===== src/rtl/fadd_result_collector_if.sv =====
// Bundle of the collector's three bus groups: core request side, fadd
// operand/result side, and in-order response side plus the overflow flag.
// The collector uses the slave view; the environment around it uses master.
interface fadd_result_collector_if #(
    parameter int TAG_W = 4
);
    // Both handshakes are strict valid/ready: a transfer happens on a rising
    // clock edge where valid and ready are both high; valid must not depend
    // on ready, and the payload is only meaningful while valid is high.
    logic             req_valid;
    logic             req_ready;
    logic [31:0]      req_s;
    logic [31:0]      req_t;
    logic             req_sub;
    logic [TAG_W-1:0] req_tag;

    logic [31:0]      fadd_s;
    logic [31:0]      fadd_t;
    logic [31:0]      fadd_d;
    logic             fadd_overflow;

    logic             resp_valid;
    logic             resp_ready;
    logic [31:0]      resp_d;
    logic             resp_overflow;
    logic [TAG_W-1:0] resp_tag;

    logic             ovf_sticky;
    logic             ovf_clr;

    modport slave (
        input  req_valid, req_s, req_t, req_sub, req_tag,
        output req_ready,
        output fadd_s, fadd_t,
        input  fadd_d, fadd_overflow,
        output resp_valid, resp_d, resp_overflow, resp_tag,
        input  resp_ready,
        output ovf_sticky,
        input  ovf_clr
    );

    modport master (
        output req_valid, req_s, req_t, req_sub, req_tag,
        input  req_ready,
        input  fadd_s, fadd_t,
        output fadd_d, fadd_overflow,
        input  resp_valid, resp_d, resp_overflow, resp_tag,
        output resp_ready,
        input  ovf_sticky,
        output ovf_clr
    );
endinterface


===== src/rtl/fadd_result_collector.sv =====
// Issue/return front end for the non-stallable pipelined fadd unit.
// Requests are forwarded straight to fadd's operands; a {valid, tag} shift
// register follows each accepted op through fadd, and the matching result is
// captured into a small FIFO and returned in acceptance order. Requests are
// only accepted while FIFO occupancy plus ops still in flight leaves room.
module fadd_result_collector #(
    parameter int LATENCY = 1,
    parameter int DEPTH   = 4,
    parameter int TAG_W   = 4
) (
    input logic                   clk,
    input logic                   rst,
    fadd_result_collector_if.slave bus
);
    localparam int PTR_W = (DEPTH > 1) ? $clog2(DEPTH) : 1;
    localparam int CNT_W = $clog2(DEPTH + 1);
    localparam int INF_W = 3;
    localparam int CR_W  = CNT_W + INF_W;

    // Valid/tag pipeline alongside fadd
    logic [LATENCY-1:0] vld_q;
    logic [TAG_W-1:0]   tag_q [LATENCY];

    // Result FIFO storage and control
    logic [31:0]        mem_d_q   [DEPTH];
    logic               mem_ovf_q [DEPTH];
    logic [TAG_W-1:0]   mem_tag_q [DEPTH];
    logic [PTR_W-1:0]   wr_ptr_q, wr_ptr_d;
    logic [PTR_W-1:0]   rd_ptr_q, rd_ptr_d;
    logic [CNT_W-1:0]   count_q, count_d;
    logic               ovf_sticky_q, ovf_sticky_d;

    logic [INF_W-1:0]   inflight_w;
    logic               req_ready_w;
    logic               fire_w;
    logic               push_w;
    logic               pop_w;
    logic               resp_valid_w;

    // Operands follow the request inputs unconditionally; subtract flips t's sign.
    assign bus.fadd_s = bus.req_s;
    assign bus.fadd_t = {bus.req_t[31] ^ bus.req_sub, bus.req_t[30:0]};

    // Count ops currently travelling through fadd.
    always_comb begin
        inflight_w = '0;
        for (int i = 0; i < LATENCY; i++) begin
            inflight_w = inflight_w + INF_W'(vld_q[i]);
        end
    end

    // Credit uses registered state only, so resp_ready never reaches req_ready.
    assign req_ready_w  = !rst &&
                          ((CR_W'(count_q) + CR_W'(inflight_w)) < CR_W'(DEPTH));
    assign fire_w       = bus.req_valid && req_ready_w;
    assign push_w       = vld_q[LATENCY-1];
    assign resp_valid_w = (count_q != '0);
    assign pop_w        = resp_valid_w && bus.resp_ready;

    assign bus.req_ready     = req_ready_w;
    assign bus.resp_valid    = resp_valid_w;
    assign bus.resp_d        = mem_d_q[rd_ptr_q];
    assign bus.resp_overflow = mem_ovf_q[rd_ptr_q];
    assign bus.resp_tag      = mem_tag_q[rd_ptr_q];
    assign bus.ovf_sticky    = ovf_sticky_q;

    // Next-state for pointers, occupancy and the sticky overflow flag.
    always_comb begin
        wr_ptr_d     = wr_ptr_q;
        rd_ptr_d     = rd_ptr_q;
        count_d      = count_q;
        ovf_sticky_d = ovf_sticky_q;
        if (push_w) begin
            wr_ptr_d = wr_ptr_q + PTR_W'(1);
        end
        if (pop_w) begin
            rd_ptr_d = rd_ptr_q + PTR_W'(1);
        end
        case ({push_w, pop_w})
            2'b10:   count_d = count_q + CNT_W'(1);
            2'b01:   count_d = count_q - CNT_W'(1);
            default: count_d = count_q;
        endcase
        // A new overflow result beats a simultaneous clear.
        if (push_w && bus.fadd_overflow) begin
            ovf_sticky_d = 1'b1;
        end else if (bus.ovf_clr) begin
            ovf_sticky_d = 1'b0;
        end
    end

    // Valid pipeline: cleared on reset so late fadd results are ignored.
    always_ff @(posedge clk) begin
        if (rst) begin
            vld_q <= '0;
        end else begin
            vld_q[0] <= fire_w;
            for (int i = 1; i < LATENCY; i++) begin
                vld_q[i] <= vld_q[i-1];
            end
        end
    end

    // Tag pipeline: payload only, qualified by vld_q.
    always_ff @(posedge clk) begin
        tag_q[0] <= bus.req_tag;
        for (int i = 1; i < LATENCY; i++) begin
            tag_q[i] <= tag_q[i-1];
        end
    end

    // FIFO storage write: capture fadd's output for the op at the pipeline end.
    always_ff @(posedge clk) begin
        if (push_w) begin
            mem_d_q[wr_ptr_q]   <= bus.fadd_d;
            mem_ovf_q[wr_ptr_q] <= bus.fadd_overflow;
            mem_tag_q[wr_ptr_q] <= tag_q[LATENCY-1];
        end
    end

    // FIFO control and sticky flag registers.
    always_ff @(posedge clk) begin
        if (rst) begin
            wr_ptr_q     <= '0;
            rd_ptr_q     <= '0;
            count_q      <= '0;
            ovf_sticky_q <= 1'b0;
        end else begin
            wr_ptr_q     <= wr_ptr_d;
            rd_ptr_q     <= rd_ptr_d;
            count_q      <= count_d;
            ovf_sticky_q <= ovf_sticky_d;
        end
    end

    // The credit rule makes a push into a full FIFO unreachable.
    push_while_full_a: assert property (@(posedge clk) disable iff (rst)
        !(push_w && (count_q == CNT_W'(DEPTH))));

endmodule


===== src/flat_wrapper.sv =====
// flat-port wrapper written by rule: the top's interface ports become plain ports
module fadd_result_collector_flat 
#(
    parameter int LATENCY = 1,
    parameter int DEPTH   = 4,
    parameter int TAG_W   = 4
)
  (clk, rst, bus_req_valid, bus_req_s, bus_req_t, bus_req_sub, bus_req_tag, bus_req_ready, bus_fadd_s, bus_fadd_t, bus_fadd_d, bus_fadd_overflow, bus_resp_valid, bus_resp_d, bus_resp_overflow, bus_resp_tag, bus_resp_ready, bus_ovf_sticky, bus_ovf_clr);
  fadd_result_collector_if #(.TAG_W(TAG_W)) bus_i ();
  input logic clk;
  input logic rst;
  input wire logic [$bits(bus_i.req_valid)-1:0] bus_req_valid;
  input wire logic [$bits(bus_i.req_s)-1:0] bus_req_s;
  input wire logic [$bits(bus_i.req_t)-1:0] bus_req_t;
  input wire logic [$bits(bus_i.req_sub)-1:0] bus_req_sub;
  input wire logic [$bits(bus_i.req_tag)-1:0] bus_req_tag;
  output wire logic [$bits(bus_i.req_ready)-1:0] bus_req_ready;
  output wire logic [$bits(bus_i.fadd_s)-1:0] bus_fadd_s;
  output wire logic [$bits(bus_i.fadd_t)-1:0] bus_fadd_t;
  input wire logic [$bits(bus_i.fadd_d)-1:0] bus_fadd_d;
  input wire logic [$bits(bus_i.fadd_overflow)-1:0] bus_fadd_overflow;
  output wire logic [$bits(bus_i.resp_valid)-1:0] bus_resp_valid;
  output wire logic [$bits(bus_i.resp_d)-1:0] bus_resp_d;
  output wire logic [$bits(bus_i.resp_overflow)-1:0] bus_resp_overflow;
  output wire logic [$bits(bus_i.resp_tag)-1:0] bus_resp_tag;
  input wire logic [$bits(bus_i.resp_ready)-1:0] bus_resp_ready;
  output wire logic [$bits(bus_i.ovf_sticky)-1:0] bus_ovf_sticky;
  input wire logic [$bits(bus_i.ovf_clr)-1:0] bus_ovf_clr;
  assign bus_i.req_valid = bus_req_valid;
  assign bus_i.req_s = bus_req_s;
  assign bus_i.req_t = bus_req_t;
  assign bus_i.req_sub = bus_req_sub;
  assign bus_i.req_tag = bus_req_tag;
  assign bus_req_ready = bus_i.req_ready;
  assign bus_fadd_s = bus_i.fadd_s;
  assign bus_fadd_t = bus_i.fadd_t;
  assign bus_i.fadd_d = bus_fadd_d;
  assign bus_i.fadd_overflow = bus_fadd_overflow;
  assign bus_resp_valid = bus_i.resp_valid;
  assign bus_resp_d = bus_i.resp_d;
  assign bus_resp_overflow = bus_i.resp_overflow;
  assign bus_resp_tag = bus_i.resp_tag;
  assign bus_i.resp_ready = bus_resp_ready;
  assign bus_ovf_sticky = bus_i.ovf_sticky;
  assign bus_i.ovf_clr = bus_ovf_clr;
  fadd_result_collector #(.LATENCY(LATENCY), .DEPTH(DEPTH), .TAG_W(TAG_W)) u_core (.clk(clk), .rst(rst), .bus(bus_i));
endmodule

===== config.mk =====
export PLATFORM = ihp-sg13g2
export DESIGN_NAME = fadd_result_collector_flat
export DESIGN_NICKNAME = d
export VERILOG_FILES = /design/src/rtl/fadd_result_collector_if.sv /design/src/rtl/fadd_result_collector.sv /design/src/flat_wrapper.sv
export SDC_FILE = /design/constraint.sdc
export NUM_CORES = 1
export LEC_CHECK = 0
export BUFFER_PORTS_ARGS = -buffer_cell sg13g2_buf_2
export CAP_MARGIN = 0
export CORE_UTILIZATION = 40
export CTS_CLUSTER_DIAMETER = 100
export DETAILED_ROUTE_END_ITERATION = 10
export PLACE_DENSITY = 0.69
export REMOVE_ABC_BUFFERS = 1
export SLEW_MARGIN = 20
export SYNTH_ARGS = -nofsm -noshare
export SYNTH_HDL_FRONTEND = slang
export SYNTH_SLANG_ARGS = --single-unit
export TNS_END_PERCENT = 1

===== constraint.sdc =====
create_clock -name clk -period 2.3 [get_ports clk]
set_clock_uncertainty 0.2 [all_clocks]
set_input_delay 0.345 -clock clk [delete_from_list [all_inputs] [get_ports clk]]
set_output_delay 0.345 -clock clk [all_outputs]
set_load 0.01 [all_outputs]

# Word level (Yosys, flattened, before mapping)
# Memories as Yosys holds them, arrays and structs flattened. A register that Yosys moved wholly into a read port is not among the register bits.
# Cells that the tools add are included.
dict set report totals {
  in_bits 107
  memories 4
  output_inout_bits 104
  regBits 9
  wordCells 37
  ram_bits 152
}
# name depth width rd rd_clocked_by_memory_dff wr line_no
set mem_list {}
lappend mem_list {u_core.mem_d_q 4 32 1 1 1 fadd_result_collector.sv:25} ;# logic [31:0] mem_d_q [DEPTH];
lappend mem_list {u_core.mem_tag_q 4 4 1 1 1 fadd_result_collector.sv:27} ;# logic [TAG_W-1:0] mem_tag_q [DEPTH];
lappend mem_list {u_core.mem_ovf_q 4 1 1 1 1 fadd_result_collector.sv:26} ;# logic mem_ovf_q [DEPTH];
lappend mem_list {u_core.tag_q 1 4 1 0 1 fadd_result_collector.sv:22} ;# logic [TAG_W-1:0] tag_q [LATENCY];
dict set report classes {
  reduce_logical 8
  n_addsub 5
  n_mux 11
  magnitude_cmp 1
  eq_ne 2
  n_bitwise 1
}
# cell n
set ops {}
lappend ops {{$mux W2} 6}
lappend ops {{$lt A6 B3 Y1 const B} 1}
lappend ops {{$pmux W3 S2} 1}
lappend ops {{$add A2 B1 Y2 const B} 2}
lappend ops {{$add A3 B1 Y4} 1}
lappend ops {{$logic_and A1 B1 Y1} 4}
lappend ops {{$mux W1} 4}
lappend ops {{$reduce_bool A2 Y1} 2}
lappend ops {{$add A3 B1 Y3 const B} 1}
lappend ops {{$reduce_bool A3 Y1} 1}
lappend ops {{$sub A3 B1 Y3 const B} 1}
lappend ops {{$eq A2 B1 Y1 const B} 1}
lappend ops {{$eq A2 B2 Y1 const B} 1}
lappend ops {{$logic_not A1 Y1} 1}
lappend ops {{$xor A1 B1 Y1} 1}

# Logic depth before layout (Yosys ltp)
# Gate-level depths: netlist of the first run.
dict set report depth {
  ltp_word 4
  ltp_mapped 5
  mapped_depth_nobuf 4
}

# Worst setup path before layout of the first run
# OpenSTA, ideal clock, no wires.
dict set report synth_timing {
  path_kind {reg-to-output}
  from {register with a tool-made name}
  to {output port bus_resp_d[10]}
  path_stages_with_launch 4
  slack_ps 1044
  required_ps 1755
  n_path_buf 2
  arrival_time_ps 711
  cell_sequence {dfrbpq_1 > buf_8 > buf_4 > mux4_1}
}
# item line_no
set synth_rtl {}
lappend synth_rtl {{end: declaration} flat_wrapper.sv:23} ;# output wire logic [$bits(bus_i.resp_d)-1:0] bus_resp_d;

==> flow_summary_export.csv, run 1 <==
group,metric,value,unit
die,fp.dieH,220,um
global_routing,grt_max_degree,17,
layout,nNetsFinal,878,
global_routing,use_metal3,12.5,%
layout,layout-drive-gt1-share,20.1,%
die,rows,48,
min_path,min_path_type,"input port to flip-flop",
timing,drv_fanout,1,
die,die_area,48500,sq um
clocking,cts_resized,0,
global_routing,grt_pass1_wl,39900,um
timing,fin_crit,2.06,ns
timing,max_slew_margin,80.0,%
route,wl_per_cell,34.7,um
critical_path,r2r_slack,0.73,ns
timing,clock.fmax,485,MHz
pwr,power.density,522,nW/um^2
critical_path,crit_chain,"buf_1 > mux4_1 > buf_2",
critical_path,cpPeakStageDelay,0.41,ns
global_routing,grt_use_metal4,0.181,%
pwr,pwr-share-clk,33.5,%
global_routing,metal2_usage,15.7,%
synth,ys_warn_count,1,
synth,synth.distinct_cells,28,
critical_path,worstPathArrival,1.52,ns
clocking,htreeDepth,5,
timing,slew_violations,0,
min_path,min_path_cells,2,
timing,rsz0062_at_grt,"false",
synth,synth.ff_latch_count,163,
clocking,tritoncts,"built",
global_routing,grt_overflow,0,
pwr,ir_drop,4.91,mV
clocking,clkTransAtPathRegs,0.02,ns
layout,n_fill_cell,1789,
critical_path,r2r_start,"u_core.push_w$_SDFF_PP0_",
run,drv_cap,0,
pwr,p_leak,1170,nW
critical_path,critical-path-top-delay-family,"buffers and inverters",
synth,syn_avg_cell_area,28.3,sq um
critical_path,crit_path_end_kind,"output port",
placement,placed_area,14800,sq um
critical_path,crit_fanout,8,
run_status,status,"complete, but fails checks",
synth,yosysSeqAreaShare,58.2,%
min_path,worstHoldStart,"bus_fadd_overflow",
die,start_util,40.9,%
global_routing,antenna_found_initial,0,
global_routing,first_global_vias,5224,
clocking,hold_buffers,39,
clocking,clkSinkCount,163,
pwr,p_int,7.37,mW
timing,worst_pin_slew,0.501,ns
pwr,comb_power_share,11.8,%
clocking,clock_path_buffers,3,
route,wirelength,26800,um
route,viasPerCell,5.75,
timing,fin_ws,0.240,ns
layout,most-common-layout-cells,"dfrbpq_1 (163), tiehi (163), mux2_1 (141)",
route,drtAntennaViolNets,0,
timing,fin_crit_sh,89.6,%
timing,setup_viol,0,
global_routing,track_usage,7.47,%
route,drtIter0Drc,108,
route,drc_errors,0,
min_path,hold_end,"u_core.mem_ovf_q[0]$_DFFE_PP_",
timing,fin_tns_setup,0,ns
clocking,post-cts-setup-buffers,0,
critical_path,critPathSlowestCell,"buf_1",
pwr,switching_share,16.9,%
synth,synth_area,13700,sq um
critical_path,rr_endpoint,"u_core.mem_d_q[1][12]$_DFFE_PP_",
layout,area_delta_synth_final,24.0,%
critical_path,critical_path_class,"flip-flop to output port",
timing,hold_viol,0,
pwr,switching_power,1.50,mW
critical_path,crit_buf_inv,2,
layout,final_area,17000,sq um
clocking,clkLatencyLatePin,0.37,ns
global_routing,busiest_layer,"Metal2",
die,core_area,33500,sq um
run_status,violations,"max-fanout violations",
placement,place_hpwl,20300,um
critical_path,cp.required,1.75,ns
die,tap_cells,0,
critical_path,critPathLaunchType,"flip-flop",
route,vias,4441,
placement,port_buffers,84,
die,pin_count,211,
layout,antenna-diode-count,0,
die,fp.dieW,220,um
route,drtPass1Iterations,4,
pwr,power_frac_seq,54.7,%
clocking,root_buffer,"buf_8",
synth,syn_inst,484,
placement,globalplace.congestion,0.501,
placement,post-place-ws,0.581,ns
clocking,cts_buffers,49,
critical_path,r2r_cells,5,
## cell usage after synthesis
master / number / share of area [%]
buf_2: 5 / 0.33
mux4_1: 37 / 10
and3_1: 1 / 0.093
buf_16: 7 / 2.3
or3_1: 1 / 0.093
a21oi_1: 1 / 0.066
inv_1: 2 / 0.079
nor2_1: 11 / 0.58
mux2_2: 9 / 1.3
nand2_1: 5 / 0.26
and2_1: 1 / 0.066
tiehi: 1 / 0.053
mux2_1: 141 / 19
buf_8: 11 / 1.9
nand3_1: 2 / 0.13
a22oi_1: 1 / 0.079
o21ai_1: 1 / 0.066
nor3_1: 2 / 0.13
nor3_2: 1 / 0.12
buf_1: 64 / 3.4
nand3b_1: 2 / 0.19
a221oi_1: 1 / 0.11
buf_4: 5 / 0.53
and4_1: 1 / 0.11
xor2_1: 4 / 0.42
dfrbpq_1: 163 / 58
nor2_2: 1 / 0.079
xnor2_1: 3 / 0.32
## routing by layer
metal / part of all wire [%] / wire length [um]
Metal2: 47 / 12700
Metal3: 46 / 12200
Metal4: 0.99 / 264
Metal5: 6.2 / 1670
## power by group through the flow
stage	Sequential [mW]	Combinational (mW)	Clock (mW)
after floorplan	4.81	0.713	0
after global placement	4.85	0.989	0
after detailed placement	4.88	1.01	0
after CTS	4.85	1.06	3.03
after global routing	4.90	1.14	3.15
final	4.85	1.05	2.97
## through the flow
stage	total power [mW]	std cells	util [%]	hold WS [ns]
2_1_floorplan	5.53	554	-	0.0988
3_3_place_gp	5.84	681	44.2	0.0963
3_5_place_dp	5.89	681	44.2	0.102
4_1_cts	8.94	772	50.7	0.00785
5_1_grt	9.19	772	50.7	0.00101
6_report	8.87	772	50.7	0.0147
## logic make-up after synthesis
group	count (synthesis)	synth area share, %
xor gates and xnor gates	7	0.741
buffers and inverters	94	8.54
AOI/OAI and AO/OA	4	0.317
DFF	163	58.2
and+or+nand+nor	28	1.85
other	1	0.0529
muxes	187	30.3
## sequential cells by signal, summed over array words and instances, names as in the netlist, named ones only
name and count:
u_core.mem_ovf_q 4, u_core.count_q 3, u_core.mem_d_q 128, u_core.rd_ptr_q 2, u_core.wr_ptr_q 2, u_core.mem_tag_q 16
u_core.tag_q 4, u_core.bus.ovf_sticky 1, u_core.push_w 1
## how the worst max path moves through the flow
stage	end	start	slack, ns	cells after the start
after floorplan	u_core.mem_d_q[2][0]$_DFFE_PP_	u_core.push_w$_SDFF_PP0_	0.09	2
after global placement	bus_resp_d[28]	flip-flop	0.61	3
after detailed placement	bus_resp_d[28]	flip-flop	0.58	3
after CTS	bus_resp_d[28]	flip-flop	0.17	3
after global routing	bus_resp_d[28]	flip-flop	0.12	3
final	bus_resp_d[28]	flip-flop	0.24	3
## worst register-to-register path, delay by kind of cell, from the launching register on
kind	cells	stage delay (ns)
multiplexers	1	0.21
buffers and inverters	2	0.42
AND/OR/NAND/NOR	2	0.37
flip-flops	1	0.25
## final cells by class
class / count / area, sq um / area share [%]
inverter: 2 / 10.9 / 0.0641
timing repair buffer: 166 / 1750 / 10.3
multi-input combinational: 226 / 4550 / 26.8
clock inverter: 3 / 16.3 / 0.0961
sequential: 163 / 7990 / 47.0
clock buffer: 49 / 1500 / 8.85
tie: 163 / 1180 / 6.96
(Power assumes the default switching activity.)
==> run 2: changes to the inputs <==
ABC_AREA = 1   (was not set)
==> flow_summary_export.csv, run 2 <==
group,metric,value,unit
die,die_area,48600,sq um
clocking,clkTransAtPathRegs,0.03,ns
critical_path,worstPathArrival,1.52,ns
clocking,cts_buffers,49,
synth,synth.distinct_cells,21,
timing,fin_crit_sh,89.8,%
global_routing,grt_max_degree,17,
timing,hold_viol,0,
route,drtPass1Iterations,4,
timing,slew_violations,0,
layout,reg_top3,"u_core.mem_d_q: 128 flops, u_core.mem_tag_q: 16 flops",
clocking,clkSinkCount,163,
clocking,root_buffer,"buf_8",
timing,drv_fanout,1,
synth,synth.ff_latch_count,163,
critical_path,critPathLaunchType,"flip-flop",
route,wl_metal2,14100,um
layout,largest_reg_flops,128,
timing,worst_pin_slew,0.220,ns
synth,synth_top_area_share,58.0,%
clocking,clock_path_buffers,3,
placement,post-place-ws,0.609,ns
layout,antenna-diode-count,0,
die,tap_cells,0,
pwr,finalPower,10.6,mW
placement,dp.cells,1066,
layout,area_delta_synth_final,23.9,%
clocking,clkLatencyLatePin,0.37,ns
critical_path,rr_endpoint,"u_core.mem_d_q[0][11]$_DFFE_PP_",
placement,globalplace.congestion,0.493,
timing,fin_ws,0.236,ns
layout,instances_no_fill,1136,
critical_path,critPathCapture,"bus_resp_d[1]",
route,routed-wl-metal3,13000,um
timing,clock.fmax,484,MHz
critical_path,cp.required,1.75,ns
run_status,violations,"max-fanout violations",
synth,ys_warn_count,1,
synth,syn_avg_cell_area,16.1,sq um
global_routing,antenna_found_initial,0,
critical_path,crit_path_end_kind,"output port",
route,drc_errors,0,
critical_path,critical_path_class,"flip-flop to output port",
layout,layout-drive-gt1-share,13.3,%
die,pin_count,211,
layout,final_common_cell,"nand2_1",
layout,top_register,"u_core.mem_d_q",
timing,setup_viol,0,
die,start_util,41.0,%
critical_path,r2r_cells,7,
pwr,power.density,623,nW/um^2
synth,synth_ff_type,"dfrbpq_1",
route,route.metal4.wl,285,um
critical_path,crit_fanout,8,
synth,synth_common_cells,"nand2_1 (194), dfrbpq_1 (163), a21oi_1 (115), o21ai_1 (111), buf_1 (75)",
placement,port_buffers,84,
route,vias,6219,
synth,syn_inst,856,
layout,utilization,50.7,%
placement,place_hpwl,22100,um
route,drtAntennaViolNets,0,
timing,max_slew_margin,91.2,%
global_routing,track_usage,7.91,%
min_path,min_path_type,"input port to flip-flop",
run_status,status,"complete, but fails checks",
timing,rsz0062_at_grt,"false",
critical_path,r2r_slack,0.77,ns
die,rows,48,
synth,synth_area,13800,sq um
global_routing,first_global_vias,6570,
layout,most-common-layout-cells,"nand2_1 (194), dfrbpq_1 (163), tiehi (163)",
run,drv_cap,0,
die,fp.dieH,221,um
die,core_area,33600,sq um
synth,yosys-top-cells-area,"dfrbpq_1 (58%), nand2_1 (10%), a21oi_1 (7.6%)",
clocking,cts_resized,0,
route,viasPerCell,5.47,
die,fp.dieW,221,um
global_routing,grt_pass1_wl,43900,um
route,wirelength,28900,um
synth,yosysMostFrequentCell,"nand2_1",
global_routing,grt_overflow,0,
pwr,ir_drop,18.2,mV
layout,nNetsFinal,1242,
route,drtIter0Drc,212,
route,wl_per_cell,25.4,um
clocking,tritoncts,"built",
timing,fin_crit,2.06,ns
critical_path,r2r_start,"u_core.push_w$_SDFF_PP0_",
synth,synth_largest_area_cell,"dfrbpq_1",
synth,yosysSeqAreaShare,58.0,%
pwr,p_leak,1140,nW
clocking,htreeDepth,5,
[run 2: cell count changes after synthesis, sizes merged, moves of 36 or more]
cell	previous run	this run
nand2	5	200
mux2	150	0
a21oi	1	115
o21ai	1	111
inv	2	46
mux4	37	0
a22oi	1	37
[run 2: critical path, stage by stage (launching register included)]
cell	delay, ns
dfrbpq_1	0.29
inv_1	0.15
buf_2	0.17
buf_1	0.19
a21oi_1	0.12
a22oi_1	0.12
buf_2	0.11
[run 2: cells by family (layout without fill, tap and decap cells)]
kind of cell,after synthesis,count (layout),share of synthesized area [%]
flops,163,163,58.0
simple gates,261,261,14.2
buf+inv,166,284,9.74
other cells,1,163,0.0527
compound gates,263,263,17.8
xor+xnor,2,2,0.211
[run 2: area by class of cell]
cell class / instances / area (sq um)
clock inverter: 3 / 16.3
sequential: 163 / 7990
tie: 163 / 1180
fill: 1956 / 16600
multi-input combinational: 526 / 4440
timing repair buffer: 186 / 1680
clock buffer: 49 / 1500
inverter: 46 / 252
[run 2: where the power goes]
part / total, mW / internal (mW) / switching, mW
clock: 3.01 / 2.06 / 0.942
combinational: 2.09 / 0.884 / 1.21
sequential: 5.52 / 5.16 / 0.365
[run 2: how the worst min path moves through the flow]
| stage | slack (ns) | cells past startpoint | to | from |
|---|---|---|---|---|
| finish | 0.01 | 3 | u_core.mem_d_q[3][11]$_DFFE_PP_ | bus_fadd_d[11] |
| global route | 0.002 | 3 | u_core.mem_d_q[2][17]$_DFFE_PP_ | bus_fadd_d[17] |
| global placement | 0.08 | 2 | u_core.mem_d_q[0][21]$_DFFE_PP_ | u_core.mem_d_q[0][21]$_DFFE_PP_ |
| CTS | 0.002 | 3 | u_core.mem_d_q[1][8]$_DFFE_PP_ | bus_fadd_d[8] |
| floorplan | 0.07 | 2 | u_core.mem_d_q[0][0]$_DFFE_PP_ | u_core.mem_d_q[0][0]$_DFFE_PP_ |
| detailed placement | 0.08 | 2 | u_core.mem_d_q[2][2]$_DFFE_PP_ | u_core.mem_d_q[2][2]$_DFFE_PP_ |
[run 2: layer usage]
layer | vias up | track usage, % | share of wire (%)
Metal4 | 44 | 0.126 | 0.99
Metal1 | 3306 | - | -
Metal5 | - | 1.46 | 5.0
Metal2 | 2775 | 16.6 | 49
Metal3 | 94 | 13.5 | 45
[run 2: timing repair]
item,CTS,global route
setup buffers,0,0
endpoints found under the hold margin,28,0
hold buffers,18,0
[run 2: metrics by stage]
stage | hold WS (ns) | area, sq um | setup TNS [ns]
after floorplan | 0.0680 | 13900 | -8.68
after global placement | 0.0781 | 15200 | 0
after detailed placement | 0.0814 | 15200 | 0
after CTS | 0.00234 | 17100 | 0
after global routing | 0.00167 | 17100 | 0
final | 0.00955 | 17100 | 0
==> run 3: changes to the inputs <==
CORE_UTILIZATION = 58   (was 40)
PLACE_DENSITY = 0.93   (was 0.69)
SKIP_CTS_REPAIR_TIMING = 1   (was not set)
==> flow_summary_export.csv, run 3 (synthesized netlist as in run 2, its figures left out) <==
group,metric,value,unit
run_status,status,"complete, but fails checks",
run_status,violations,"max-fanout violations",
clocking,htreeDepth,5,
placement,place_hpwl,22300,um
route,wirelength,29900,um
clocking,cts_buffers,49,
critical_path,r2r_cells,7,
layout,largest_reg_flops,128,
run,drv_cap,0,
clocking,root_buffer,"buf_8",
clocking,clock_path_buffers,3,
die,tap_cells,0,
critical_path,crit_buf_inv,5,
timing,slew_violations,0,
timing,hold_viol,0,
die,rows,40,
route,drc_errors,0,
clocking,clkLatencyLatePin,0.37,ns
placement,placed_area,15200,sq um
layout,most-common-layout-cells,"nand2_1 (194), dfrbpq_1 (163), tiehi (163)",
die,pin_count,211,
min_path,worstHoldStart,"bus_fadd_d[3]",
clocking,clkSinkCount,163,
timing,clock.fmax,467,MHz
global_routing,grt_overflow,0,
critical_path,critical_path_class,"flip-flop to output port",
timing,worst_pin_slew,0.220,ns
layout,antenna-diode-count,0,
route,route.metal4.wl,1230,um
route,viasPerCell,5.78,
layout,nNetsFinal,1237,
global_routing,track_usage,11.1,%
critical_path,cpPeakStageDelay,0.23,ns
placement,port_buffers,84,
die,die_area,35800,sq um
global_routing,antenna_found_initial,0,
layout,top_register,"u_core.mem_d_q",
die,fp.dieH,189,um
die,start_util,59.3,%
layout,area_delta_synth_final,23.2,%
timing,rsz0062_at_grt,"false",
route,wl_metal2,14500,um
clocking,clkTransAtPathRegs,0.03,ns
route,routed-wl-metal3,12600,um
global_routing,grt_pass1_wl,45300,um
timing,max_slew_margin,91.2,%
timing,drv_fanout,1,
route,wl_per_cell,26.4,um
critical_path,r2r_start,"u_core.push_w$_SDFF_PP0_",
critical_path,crit_path_end_kind,"output port",
die,fp.dieW,189,um
route,vias,6532,
min_path,min_path_cells,3,
critical_path,cp.required,1.75,ns
timing,setup_viol,0,
critical_path,cp_common_cell,"buf_1",
critical_path,crit_fanout,8,
clocking,tritoncts,"built",
route,drtPass1Iterations,5,
placement,globalplace.congestion,0.499,
layout,reg_top3,"u_core.mem_d_q: 128 flops, u_core.mem_tag_q: 16 flops",
route,drtIter0Drc,404,
min_path,min_path_type,"input port to flip-flop",
global_routing,first_global_vias,6545,
global_routing,grt_max_degree,17,
timing,whs,0.000456,ns
pwr,power.density,630,nW/um^2
pwr,ir_drop,24.9,mV
critical_path,critical-path-top-delay-family,"buffers and inverters",
critical_path,crit_chain,"buf_1 > buf_1 > buf_2 > buf_1 > a21oi_1 > a22oi_1 > buf_2",
layout,final_common_cell,"nand2_1",
critical_path,critPathSlowestCell,"dfrbpq_1",
critical_path,critPathLaunchType,"flip-flop",
timing,fin_crit_sh,93.0,%
layout,layout-drive-gt1-share,13.2,%
critical_path,rr_endpoint,"u_core.mem_d_q[0][7]$_DFFE_PP_",
pwr,p_leak,512,nW
route,drtAntennaViolNets,0,
die,core_area,23200,sq um
timing,fin_crit,2.14,ns
layout,final_area,17000,sq um
min_path,hold_end,"u_core.mem_d_q[3][3]$_DFFE_PP_",
critical_path,worstPathArrival,1.59,ns
critical_path,r2r_slack,0.75,ns
## run 3: how the worst max path moves through the flow
| stage | startpoint | to | slack (ns) | cells past startpoint |
|---|---|---|---|---|
| finish | flip-flop | bus_resp_d[21] | 0.16 | 7 |
| global route | flip-flop | bus_resp_d[21] | 0.002 | 7 |
| CTS | flip-flop | bus_resp_d[21] | 0.08 | 7 |
| detailed placement | flip-flop | bus_resp_d[21] | 0.51 | 7 |
| global placement | flip-flop | bus_resp_d[22] | 0.54 | 7 |
| floorplan | flip-flop | bus_resp_d[0] | -0.23 | 3 |
## run 3: stage by stage
| step | instances | power [mW] | utilization [%] | worst slack (ns) | setup TNS [ns] |
|---|---|---|---|---|---|
| global placement | 1067 | 7.53 | 65.6 | 0.543 | 0 |
| floorplan | 898 | 6.72 | - | -0.235 | -8.68 |
| global route | 1131 | 11.2 | 73.0 | 0.00214 | 0 |
| CTS | 1119 | 10.7 | 72.2 | 0.0786 | 0 |
| finish | 1131 | 10.7 | 73.0 | 0.161 | 0 |
| detailed placement | 1067 | 7.66 | 65.6 | 0.506 | 0 |
## run 3: layout make-up
class	instances	area (sq um)
repair buffers	181	1580
fillers	1032	6260
inverters	46	252
flip-flops and latches	163	7990
clock inverters	3	16.3
multi-input cells	526	4440
clock buffers	49	1500
tie cells	163	1180
## run 3: metal layers
metal   vias to the layer above  GRT usage [%]  part of all wire [%]
Metal3                      242           16.9                    42
Metal4                       50          0.525                   4.1
Metal5                        -           2.04                   5.1
Metal1                     3287              -                     -
Metal2                     2953           25.8                    49
## run 3: report_power, final
part / switching (mW) / total (mW) / internal, mW
registers: 0.380 / 5.54 / 5.16
clock network: 0.942 / 3.01 / 2.06
logic: 1.26 / 2.14 / 0.878
## run 3: worst register-to-register path: cells and delay by family (launching register included)
kind,cells,stage delay [ns]
buf+inv,4,0.62
flops,1,0.25
simple gates,2,0.24
compound gates,1,0.11
